<file path="config.mk">
export PLATFORM = ihp-sg13g2
export DESIGN_NAME = ex_mem_pipe
export DESIGN_NICKNAME = d
export VERILOG_FILES = /design/src/rtl/ex_mem_pipe.sv
export SDC_FILE = /design/constraint.sdc
export NUM_CORES = 1
export LEC_CHECK = 0
export ABC_AREA = 1
export BUFFER_PORTS_ARGS = -buffer_cell sg13g2_buf_4
export CORE_ASPECT_RATIO = 0.75
export CORE_MARGIN = 18
export CORE_UTILIZATION = 60
export DETAILED_ROUTE_END_ITERATION = 12
export GPL_ROUTABILITY_DRIVEN = 0
export HOLD_SLACK_MARGIN = 0.1
export PLACE_DENSITY = 0.95
export SYNTH_ARGS = -nofsm -noshare
export SYNTH_HDL_FRONTEND = slang
export SYNTH_SLANG_ARGS = --single-unit
</file>
<file path="constraint.sdc">
create_clock -name clk -period 2.2 [get_ports clk]
set_clock_uncertainty 0.15 [all_clocks]
set_input_delay 0.44 -clock clk [delete_from_list [all_inputs] [get_ports clk]]
set_output_delay 0.44 -clock clk [all_outputs]
set_load 0.1 [all_outputs]
</file>
<file path="src/rtl/ex_mem_pipe.sv">
// ex_mem_pipe: EX -> MEM pipeline boundary built as a 2-entry skid buffer.
//
// Holds the EX result, destination register address and write enable. Both sides use
// valid/ready handshakes. in_ready_o is derived from registered state only, so a MEM-side
// stall never reaches EX combinationally. A combinational forwarding lookup lets EX bypass
// results that are still held here.
//
// Ports:
//   clk            clock, all state updates on the rising edge
//   rst            synchronous active-low reset
//   flush_i        discard all held entries (overrides push/pop)
//   in_valid_i     EX presents an entry
//   in_ready_o     boundary can accept an entry this cycle
//   result_i       EX result
//   writeAddr_i    destination register
//   writeEnable_i  register write request
//   out_valid_o    oldest entry valid
//   out_ready_i    MEM consumes the oldest entry this cycle
//   result_o       oldest entry result
//   writeAddr_o    oldest entry destination
//   writeEnable_o  oldest entry write enable, gated by out_valid_o
//   fwdQueryAddr_i register address EX wants bypassed
//   fwdHit_o       a held entry will write fwdQueryAddr_i
//   fwdData_o      result of the youngest matching entry, else 0
//   count_o        occupancy, 0..2
module ex_mem_pipe #(
    parameter int unsigned DATA_WIDTH = 32,
    parameter int unsigned ADDR_WIDTH = 5
) (
    input  logic                  clk,
    input  logic                  rst,
    input  logic                  flush_i,
    input  logic                  in_valid_i,
    output logic                  in_ready_o,
    input  logic [DATA_WIDTH-1:0] result_i,
    input  logic [ADDR_WIDTH-1:0] writeAddr_i,
    input  logic                  writeEnable_i,
    output logic                  out_valid_o,
    input  logic                  out_ready_i,
    output logic [DATA_WIDTH-1:0] result_o,
    output logic [ADDR_WIDTH-1:0] writeAddr_o,
    output logic                  writeEnable_o,
    input  logic [ADDR_WIDTH-1:0] fwdQueryAddr_i,
    output logic                  fwdHit_o,
    output logic [DATA_WIDTH-1:0] fwdData_o,
    output logic [1:0]            count_o
);

    typedef enum logic [1:0] {
        StEmpty,
        StOne,
        StFull
    } state_e;

    state_e                state_q;
    logic [DATA_WIDTH-1:0] main_result_q, skid_result_q;
    logic [ADDR_WIDTH-1:0] main_addr_q, skid_addr_q;
    logic                  main_we_q, skid_we_q;

    logic main_valid, skid_valid;
    logic push, pop;
    logic main_match, skid_match;

    // Slot valid bits follow directly from the occupancy state.
    always_comb begin
        main_valid = (state_q == StOne) || (state_q == StFull);
        skid_valid = (state_q == StFull);
    end

    always_comb begin
        in_ready_o    = rst & (state_q != StFull);
        out_valid_o   = main_valid;
        result_o      = main_result_q;
        writeAddr_o   = main_addr_q;
        writeEnable_o = main_we_q & main_valid;
        push          = in_valid_i & in_ready_o;
        pop           = out_valid_o & out_ready_i;
    end

    always_comb begin
        count_o = 2'd0;
        case (state_q)
            StOne:   count_o = 2'd1;
            StFull:  count_o = 2'd2;
            default: count_o = 2'd0;
        endcase
    end

    // Forwarding: skid holds the younger entry, so it wins over main. Address 0 never hits.
    always_comb begin
        skid_match = skid_valid & skid_we_q & (skid_addr_q == fwdQueryAddr_i) &
                     (fwdQueryAddr_i != '0);
        main_match = main_valid & main_we_q & (main_addr_q == fwdQueryAddr_i) &
                     (fwdQueryAddr_i != '0);
        fwdHit_o   = skid_match | main_match;
        fwdData_o  = '0;
        if (skid_match) begin
            fwdData_o = skid_result_q;
        end else if (main_match) begin
            fwdData_o = main_result_q;
        end
    end

    always_ff @(posedge clk) begin
        if (!rst || flush_i) begin
            state_q       <= StEmpty;
            main_result_q <= '0;
            main_addr_q   <= '0;
            main_we_q     <= 1'b0;
            skid_result_q <= '0;
            skid_addr_q   <= '0;
            skid_we_q     <= 1'b0;
        end else begin
            case (state_q)
                StEmpty: begin
                    if (push) begin
                        state_q       <= StOne;
                        main_result_q <= result_i;
                        main_addr_q   <= writeAddr_i;
                        main_we_q     <= writeEnable_i;
                    end
                end
                StOne: begin
                    if (push && pop) begin
                        main_result_q <= result_i;
                        main_addr_q   <= writeAddr_i;
                        main_we_q     <= writeEnable_i;
                    end else if (push) begin
                        // MEM stalled: park the new entry so main stays stable.
                        state_q       <= StFull;
                        skid_result_q <= result_i;
                        skid_addr_q   <= writeAddr_i;
                        skid_we_q     <= writeEnable_i;
                    end else if (pop) begin
                        state_q       <= StEmpty;
                        main_result_q <= '0;
                        main_addr_q   <= '0;
                        main_we_q     <= 1'b0;
                    end
                end
                StFull: begin
                    if (pop) begin
                        state_q       <= StOne;
                        main_result_q <= skid_result_q;
                        main_addr_q   <= skid_addr_q;
                        main_we_q     <= skid_we_q;
                        skid_result_q <= '0;
                        skid_addr_q   <= '0;
                        skid_we_q     <= 1'b0;
                    end
                end
                default: begin
                    state_q <= StEmpty;
                end
            endcase
        end
    end

endmodule

</file>
---- Yosys cells after proc, flatten, opt, wreduce, memory -nomap -nowiden ----
Index checks and enable logic that the tools add are counted.
storage, ports and cells
  register bits ........................... 78
  output and inout bits ................... 75
cells by class
  equality and inequality tests ........... 12
  muxes and demuxes ....................... 33
  bitwise operators ....................... 10
  reductions and logical operators ........ 11
operator list
  operator                                                                  count
  32-bit two-way mux                                                        8
  32-bit one-hot mux with 3 select lines                                    1
  32-bit one-hot mux with 2 select lines                                    1
  5-bit two-way mux                                                         6
  5-bit one-hot mux with 3 select lines                                     1
  5-bit == test                                                             2
  2-bit two-way mux                                                         5
  5-bit one-hot mux with 2 select lines                                     1
  1-bit bitwise AND                                                         9
  2-bit inequality test (second input constant)                             4
  4-bit AND reduction                                                       2
  1-bit two-way mux                                                         6
  3-bit by 2-bit inequality test with 1-bit output (second input constant)  2
  2-bit one-hot mux with 3 select lines                                     1
  5-bit AND reduction                                                       1
  5-bit nonzero test                                                        1
  2-bit one-hot mux with 2 select lines                                     1
  3-bit inequality test (second input constant)                             1
  1-bit one-hot mux with 3 select lines                                     1
  3-bit nonzero test                                                        1
  2-bit by 1-bit == test with 1-bit output (second input constant)          1
  2-bit == test (second input constant)                                     1
  2-bit zero test                                                           1
  1-bit logical OR                                                          2
  other kinds (6)                                                           6

---- Longest topological paths before layout ----
Gate-level depths: netlist of run 1.
  depth after elaboration ................. 7
  depth in mapped cells ................... 11
  depth with buffers taken out ............ 8

---- Worst setup path after synthesis of run 1 ----
Ideal clock, no wire load.
  path type ............................... flip-flop to output port
  start ................................... register state_q[0]
  end ..................................... output fwdData_o[10]
  arrival ................................. 1.869 ns
  path slack .............................. -0.259 ns
  stages on the path, launching flop included .. 9
  path through ............................ dfrbpq_1 > buf_4 > xnor2_1 > nor2b_1 > nand3b_1 > nor2_2 > buf_2 > nand2_1 > nand2_1
between the ends
  word-level cells in the longest chain between the ends .. 7
  elaborated cells between the ends (all ways) .. 11
  classes of those cells .................. eq/ne: 2; mux: 2; bitwise: 6; reduce/logical: 1
RTL lines
  item                                                                       RTL line  RTL
  from (decl)                                                                55        state_e state_q;
  from (signal assigned)                                                     106       state_q <= StEmpty;
  from (signal assigned)                                                     117       state_q <= StOne;
  from (signal assigned)                                                     130       state_q <= StFull;
  2-bit by 1-bit == test with 1-bit output or 2-bit == test (tied branches)  66        main_valid = (state_q == StOne) || (state_q == StFull);
  1-bit logical OR (*)                                                       66
  1-bit bitwise AND (*)                                                      n/a
  named net writeEnable_o                                                    42        output logic writeEnable_o,
  1-bit bitwise AND (*) (2 in a row)                                         93        main_match = main_valid & main_we_q & (main_addr_q == fwdQueryAddr_i) &
  32-bit two-way mux (*)                                                     99        end else if (main_match) begin
  32-bit two-way mux (*)                                                     97        if (skid_match) begin
  to (decl)                                                                  45        output logic [DATA_WIDTH-1:0] fwdData_o,
Mark *: on every way through the listed nets, which the timed path passes. The rest lies on a longest branch.

---- Worst setup path after layout of run 1 ----
  start ................................... register state_q[0]
  end ..................................... output fwdData_o[2]
between the ends
  word-level cells in the longest chain between the ends .. 7
  elaborated cells between the ends (all ways) .. 11
  classes of those cells .................. eq/ne: 2; mux: 2; bitwise: 6; reduce/logical: 1
RTL lines
  item                                                                       RTL line
  2-bit by 1-bit == test with 1-bit output or 2-bit == test (tied branches)  66, 67
  1-bit logical OR                                                           66
  1-bit bitwise AND (3 in a row)                                             93
  32-bit two-way mux                                                         99
  32-bit two-way mux (*)                                                     97
Every way passes the cells marked *; elsewhere a longest branch is shown, timed or not.

==> flow_summary.ini, run 1 <==
[floorplanning]
coreArea_sq_um = 14500
initial_core_util = 0.627
die_h_um = 142
io-pin-count = 123
fp-row-count = 27
die_area_sq_um = 25300
tap_cells = 0
die_w_um = 178

[synthesis]
synth_cell_types = 24
synth-warning-count = 1
synth_seq_area_share = 0.422
syn_area_per_cell_sq_um = 12.6
ys_ff_latch = 78
synth_flop_cell = dfrbpq_1
netlist_area_sq_um = 9060
syn-instance-count = 720

[global_route]
use_metal2 = 0.359
gr-usage-metal4 = 0.0163
grt_usage = 0.139
grt_pass1_vias = 5804
metal3_usage = 0.202
grt_antenna_before_repair = 0
grt_overflow = 0
grt_pass1_wl_um = 40000
top_usage_layer = Metal2
grt_max_degree = 17

[critical_path]
worstPathMaxFanout = 8
start_kind = register
required_ps = 1610
path_class = register to primary output
critPathCaptureType = primary output
crit_arrival_ps = 1610

[drt]
firstDrtPassIters = 5
wl_per_cell_um = 28.7
vias_per_cell = 6.44
drt_iter0_markers = 866
post-route-drc-count = 0
drtAntennaViolNets = 0
drt_wl_total_um = 28000
vias = 6286

[timing]
final-hold-violation-count = 0
drv_fanout = 1
worstMarginPinSlew_ps = 330
relSlewSlack = 0.868
fmax_mhz = 455
finalCritPeriodShare = 0.999
min_period_ps = 2200
setup_viol = 0
slew_viol_final = 0
fin_hold_ws_ps = 172
rsz0062_at_grt = true

[layout]
final_cells = 976
drive_gt1_frac = 0.172
n_antenna_cell = 0
syn_to_final_growth_pct = 39.1
multi_input_area_sq_um = 4340
fin_nets = 1024
register_area_sq_um = 3820
fillers = 472

[clock_network]
numCtsBuffers = 17
postCtsHoldBufs = 0
clock_latency_ps = 300
clk_pin_slew_worst_paths_ps = 30
cts_tree = done
cts.sinks = 78
clock_path_buffers = 2
root_buffer = buf_8
cts_htree_levels = 4

[status]
failed_checks = max-fanout violations
status = finished, violations left

[pwr]
peakVddDrop_uv = 5240
p_leak_nw = 240
power.density_nw_per_um2 = 315

[hold_path]
hp-class = register to register

[place]
dp_cells = 956
portBuffers = 122
dp_hpwl_um = 18900

[flow_run]
maxCapViolations = 0
[cells in the mapped netlist (6+ instances only)]
cell / count / area share
a21oi_1: 109 / 0.11
inv_1: 57 / 0.034
buf_1: 31 / 0.025
nand4_1: 31 / 0.037
xnor2_1: 6 / 0.0096
o21ai_1: 41 / 0.041
buf_2: 11 / 0.011
dfrbpq_1: 78 / 0.42
nor2_1: 63 / 0.050
nand2_1: 243 / 0.19
buf_4: 10 / 0.016
nor2b_1: 13 / 0.013
[metal layers]
metal | routed length [um] | vias to the layer above
Metal1 | - | 2798
Metal2 | 13400 | 2877
Metal3 | 11200 | 585
Metal4 | 3330 | 26
Metal5 | 84 | -
[cell families (layout without fill, tap and decap cells)]
kind of cell           after synthesis  count (layout)  synth area share
AO/OA/AOI/OAI                      153             153             0.154
XOR/XNOR                             6               6           0.00961
buffers and inverters              115             294            0.0999
flip-flops                          78              78             0.422
other                                1              78          0.000801
AND/OR/NAND/NOR                    367             367             0.314
[area by class of cell]
class	instances	area share
Timing Repair Buffer	217	0.222
Tie cell	78	0.0449
Sequential cell	78	0.303
Inverter	58	0.0252
Multi-Input combinational cell	526	0.344
Clock inverter	2	0.000863
Clock buffer	17	0.0594
[critical path, stage by stage, from the launching register on]
cell	delay, ps
dfrbpq_2	230
inv_2	70
nand2_2	70
nor2b_2	60
nand2_1	80
nor2_2	90
buf_4	150
buf_2	140
a21oi_1	110
nand2_1	100
nand2_1	90
buf_8	120
[timing repair]
item / CTS / global route
setup buffers: 1 / 0
gates resized for setup: 4 / 34
endpoints found under the setup margin: 23 / 33
pin swaps: 1 / 2
[path summary, 6_finish.rpt]
kind / slack [ps] / depth (start not counted) / to / start
worst max register to register: 310 / 9 / result_o[17] / state_q[1]
worst min register to register: 170 / 2 / skid_result_q[25] / skid_result_q[25]
worst max-delay path: 2 / 11 / fwdData_o[2] / state_q[0]
worst min-delay path: 170 / 2 / skid_result_q[25] / skid_result_q[25]
[where the power goes]
part / switching, mW / internal, mW / total [mW]
Clock: 0.473 / 1.09 / 1.56
Sequential: 0.0231 / 1.96 / 1.99
Combinational: 0.285 / 0.134 / 0.419
[cell usage in the layout (no fill, tap or decap)]
| cell | count |
|---|---|
| nand2_1 | 243 |
| a21oi_1 | 109 |
| buf_4 | 99 |
| tiehi | 78 |
| buf_1 | 78 |
| dfrbpq_1 | 77 |
| nor2_1 | 62 |
| inv_1 | 59 |
| o21ai_1 | 41 |
| nand4_1 | 31 |
| buf_8 | 31 |
| buf_16 | 16 |
| nor2b_1 | 12 |
| buf_2 | 10 |
| xnor2_1 | 6 |
| nand3_1 | 5 |
| nor2_2 | 4 |
| nor2b_2 | 3 |
| a22oi_1 | 3 |
| nand2_2 | 2 |
| nand3b_1 | 1 |
| inv_2 | 1 |
| and2_2 | 1 |
| or2_1 | 1 |
| nor3_1 | 1 |
| and2_1 | 1 |
| dfrbpq_2 | 1 |
[through the flow]
step | area (sq um) | setup slack [ps] | total power, mW | TNS (ps) | util
finish | 12600 | 2.07 | 3.97 | 0 | 0.872
global route | 12600 | -44.6 | 4.05 | -153 | 0.872
CTS | 12300 | -0.862 | 3.95 | -0.862 | 0.854
detailed placement | 11600 | 84.0 | 2.39 | 0 | 0.800
global placement | 11600 | 129 | 2.38 | 0 | 0.800
floorplan | 9630 | 81.1 | 2.25 | 0 | -
[registers in the layout, summed over array words and instances (netlist names)]
signal and cells:
result_o 32, state_q 2, writeAddr_o 5, skid_addr_q 5, main_we_q 1, skid_result_q 32
skid_we_q 1
(Power assumes the default switching activity.)
==> inputs of run 2 (changes only) <==
--- a/config.mk
+++ b/config.mk
@@ -8,12 +8,12 @@
 export ABC_AREA = 1
 export BUFFER_PORTS_ARGS = -buffer_cell sg13g2_buf_4
 export CORE_ASPECT_RATIO = 0.75
-export CORE_MARGIN = 18
-export CORE_UTILIZATION = 60
+export CORE_MARGIN = 22
+export CORE_UTILIZATION = 50
 export DETAILED_ROUTE_END_ITERATION = 12
 export GPL_ROUTABILITY_DRIVEN = 0
 export HOLD_SLACK_MARGIN = 0.1
-export PLACE_DENSITY = 0.95
+export PLACE_DENSITY = 0.88
 export SYNTH_ARGS = -nofsm -noshare
 export SYNTH_HDL_FRONTEND = slang
 export SYNTH_SLANG_ARGS = --single-unit
==> constraint.sdc (replaced) <==
create_clock -name clk -period 1.9 [get_ports clk]
set_clock_uncertainty 0.15 [all_clocks]
set_input_delay 0.38 -clock clk [delete_from_list [all_inputs] [get_ports clk]]
set_output_delay 0.38 -clock clk [all_outputs]
set_load 0.1 [all_outputs]
==> flow_summary.ini, run 2 (synthesized netlist as in run 1, its figures left out) <==
[status]
status = finished, violations left
failed_checks = max-fanout violations, negative setup slack

[drt]
drtAntennaViolNets = 0
firstDrtPassIters = 5
routed-wl-metal3_um = 11100
drt_wl_total_um = 26300
route.metal4.wl_um = 1970
post-route-drc-count = 0
drt_iter0_markers = 535
vias_per_cell = 5.79
wl_per_cell_um = 25.9
drt-metal2-wl_um = 13200
vias = 5884

[pwr]
power.density_nw_per_um2 = 335
peakVddDrop_uv = 19400
p_leak_nw = 381

[timing]
min_period_ps = 1980
relSlewSlack = 0.881
rsz0062_at_grt = true
drv_fanout = 1
setup_slack_ps = -76.2
slew_viol_final = 0
setup_viol = 33
finalCritPeriodShare = 1.04
fmax_mhz = 506
worstMarginPinSlew_ps = 298
fin_hold_ws_ps = 112
final-hold-violation-count = 0

[critical_path]
start_kind = register
cpPeakStageDelay_ps = 210
path_cells = inv_4 > nand2_2 > nor2b_2 > nand2_2 > nor2_2 > and2_2 > buf_8 > buf_1 > nand2_1 > nand2_2 > buf_8
crit_path_top_delay_cell = dfrbpq_2
crit_buf_inv = 4
worstPathMaxFanout = 8
required_ps = 1370
critPathCaptureType = primary output
cp_common_cell = nand2_2
crit_arrival_ps = 1450
path_class = register to primary output
cp_top_family = simple AND/OR/NAND/NOR gates

[layout]
final_cells = 1016
n_antenna_cell = 0
syn_to_final_growth_pct = 52.5
layout_commonest_cell = nand2_1
fin_nets = 1064
most-common-layout-cells = nand2_1 (162), a21oi_1 (108), buf_4 (91)
fillers = 698
drive_gt1_frac = 0.291
fin_area_sq_um = 13800

[floorplanning]
die_h_um = 161
coreArea_sq_um = 17600
die_area_sq_um = 32000
initial_core_util = 0.516
fp-row-count = 30
io-pin-count = 123
die_w_um = 199
tap_cells = 0

[clock_network]
root_buffer = buf_8
clk_pin_slew_worst_paths_ps = 30
numCtsBuffers = 17
cts_htree_levels = 4
clock_latency_ps = 300
cts_tree = done
clock_path_buffers = 2
cts.sinks = 78

[place]
portBuffers = 122
dp_cells = 959
place_area_sq_um = 11900
dp_hpwl_um = 18500

[global_route]
grt_pass1_vias = 5696
grt_overflow = 0
grt_pass1_wl_um = 39800
grt_max_degree = 17
grt_antenna_before_repair = 0
grt_usage = 0.107

[flow_run]
maxCapViolations = 0

[hold_path]
hp-class = input port to register
## run 2: cell count changes in the layout (fill, tap and decap cells not counted), moves of 7 or more
cell | previous run | this run
buf_16 | 16 | 23
buf_2 | 10 | 25
buf_4 | 99 | 91
buf_8 | 31 | 50
dfrbpq_1 | 77 | 69
dfrbpq_2 | 1 | 9
nand2_1 | 243 | 162
nand2_2 | 2 | 83
## run 2: metal layers
metal	track usage	share of wire	vias to the layer above
Metal1	-	-	2882
Metal2	0.274	0.50	2622
Metal3	0.166	0.42	370
Metal4	0.000415	0.075	10
Metal5	0	0.0021	-
## run 2: worst min-delay path, stage by stage
cell     delay [ps]
buf_4            60
nand2_1          40
a21oi_1          50
## run 2: path summary, 6_finish.rpt
check / startpoint / end / slack (ps) / cells past startpoint
hold reg to reg: skid_we_q / skid_we_q / 180 / 2
hold / removal: result_i[25] / result_o[25] / 110 / 3
setup reg to reg: state_q[0] / result_o[8] / 140 / 12
setup / recovery: state_q[0] / fwdData_o[8] / -80 / 11
## run 2: final cells by class
type                            instances  area [sq um]  share of cell area
Timing Repair Buffer                  257          3690               0.267
Multi-Input combinational cell        526          4640               0.336
Inverter                               58           327              0.0236
Sequential cell                        78          3840               0.278
Clock inverter                          2          10.9            0.000787
Clock buffer                           17           749              0.0542
Tie cell                               78           566              0.0409
## run 2: stage by stage
stage,setup TNS (ps),total power [mW],setup WS (ps),utilization
2_1_floorplan,-1210,2.60,-41.1,-
3_3_place_gp,-305,2.77,-24.3,0.679
3_5_place_dp,-765,2.78,-47.5,0.679
4_1_cts,-169,4.59,-21.9,0.768
5_1_grt,-4210,4.73,-156,0.786
6_report,-1440,4.63,-76.2,0.786
## run 2: repair_timing
| action | CTS | global route |
|---|---|---|
| gates resized for setup | 93 | 44 |
| hold buffers | 3 | 3 |
| endpoints found under the hold margin | 3 | 3 |
| setup buffers | 23 | 16 |
| setup endpoints to repair | 33 | 112 |
| pin swaps | 15 | 13 |
## run 2: power breakdown
part           switching (mW)  internal [mW]
clock network           0.551           1.26
logic                   0.324          0.188
registers              0.0245           2.28
total                   0.900           3.73
==> inputs of run 3 (changes only) <==
--- a/config.mk
+++ b/config.mk
@@ -7,7 +7,7 @@
 export LEC_CHECK = 0
 export ABC_AREA = 1
 export BUFFER_PORTS_ARGS = -buffer_cell sg13g2_buf_4
-export CORE_ASPECT_RATIO = 0.75
+export CORE_ASPECT_RATIO = 1.2
 export CORE_MARGIN = 22
 export CORE_UTILIZATION = 50
 export DETAILED_ROUTE_END_ITERATION = 12
==> flow_summary.ini, run 3 (synthesized netlist as in run 1, its figures left out) <==
[place]
preCtsSetupSlack_ps = -1.85
dp_hpwl_um = 18100
portBuffers = 122
dp_cells = 952
place_area_sq_um = 11800

[timing]
drv_fanout = 1
slew_viol_final = 0
rsz0062_at_grt = true
worstMarginPinSlew_ps = 417
relSlewSlack = 0.834
final-hold-violation-count = 0
setup_slack_ps = -44.8
setup_viol = 31
fin_hold_ws_ps = 119
fmax_mhz = 514
min_period_ps = 1940
finalCritPeriodShare = 1.02
setup_tns_ps = -687

[floorplanning]
die_h_um = 191
tap_cells = 0
coreArea_sq_um = 17600
die_w_um = 167
io-pin-count = 123
initial_core_util = 0.516
die_area_sq_um = 32000
fp-row-count = 38

[drt]
wl_per_cell_um = 26.3
drt_wl_total_um = 26200
drt_iter0_markers = 445
drtAntennaViolNets = 0
post-route-drc-count = 0
vias = 5819
vias_per_cell = 5.84
firstDrtPassIters = 5

[status]
status = finished, violations left
failed_checks = max-fanout violations, negative setup slack

[layout]
final_cells = 997
fillers = 695
fin_area_sq_um = 13600
syn_to_final_growth_pct = 50.3
layout_commonest_cell = nand2_1
n_antenna_cell = 0
drive_gt1_frac = 0.287
post-route-util = 0.775
most-common-layout-cells = nand2_1 (158), a21oi_1 (104), buf_4 (94)
register_area_sq_um = 3830
multi_input_area_sq_um = 4680
fin_nets = 1045

[clock_network]
cts_tree = done
cts.sinks = 78
root_buffer = buf_8
numCtsBuffers = 17
clk_pin_slew_worst_paths_ps = 30
clock_path_buffers = 2
clock_latency_ps = 290
cts_htree_levels = 4

[critical_path]
path_class = register to primary output
worstPathMaxFanout = 6
cpPeakStageDelay_ps = 210
critPathCaptureType = primary output
crit_arrival_ps = 1410
crit_buf_inv = 4
crit_path_top_delay_cell = dfrbpq_2
cp_top_family = simple AND/OR/NAND/NOR gates
start_kind = register
cp_common_cell = nand2_2
required_ps = 1370
path_cells = inv_4 > nand2_2 > nor2b_2 > nand2_2 > nor2_2 > and2_2 > buf_8 > buf_1 > nand2_1 > nand2_2 > buf_8

[hold_path]
hp-class = input port to register

[global_route]
grt_pass1_wl_um = 38000
grt_max_degree = 17
grt_antenna_before_repair = 0
grt_usage = 0.105
grt_pass1_vias = 5432
grt_overflow = 0

[pwr]
power.density_nw_per_um2 = 337
p_leak_nw = 390
finalPower_mw = 4.60
peakVddDrop_uv = 13100

[flow_run]
maxCapViolations = 0
-- run 3: cell count changes in the layout (fill, tap and decap cells not counted), moves of 4 or more --
cell      previous run  this run
buf_2               25        16
buf_1               79        72
buf_8               50        44
dfrbpq_1            69        74
dfrbpq_2             9         4
a21oi_1            108       104
a21oi_2              1         5
nand2_1            162       158
nand2_2             83        87
-- run 3: path summary, 6_finish.rpt --
path / start / end / slack [ps] / cells past startpoint
setup / recovery: state_q[0] / fwdData_o[28] / -40 / 11
hold / removal: result_i[29] / result_o[29] / 120 / 3
setup reg to reg: state_q[0] / skid_result_q[6] / 100 / 11
hold reg to reg: skid_result_q[30] / skid_result_q[30] / 170 / 2
-- run 3: where the power goes --
part	switching, mW	total [mW]	internal, mW
registers	0.0243	2.30	2.28
clock network	0.545	1.81	1.26
logic	0.323	0.492	0.169
-- run 3: routing by layer --
layer	global-route usage	share of wire	wire length [um]
Metal4	0.00701	0.067	1750
Metal3	0.150	0.40	10500
Metal2	0.280	0.53	13900
Metal5	0	0	0
-- run 3: cell type report --
class                   instances  area share
tie cells                      78      0.0416
repair buffers                238       0.254
clock buffers                  17      0.0550
clock inverters                 2    0.000799
multi-input cells             526       0.344
inverters                      58      0.0237
flip-flops and latches         78       0.281
-- run 3: timing repair --
action                     CTS  global route
setup buffers                4            16
gates resized for setup     61            70
setup endpoints to repair   33            71
pin swaps                    3            11
hold endpoints to repair     1             5
hold buffers                 1             5
cloned                       0             0
-- run 3: tightest hold or removal path, stage by stage --
cell and delay, ps:
buf_4 60, nand2_1 40, a21oi_1 50
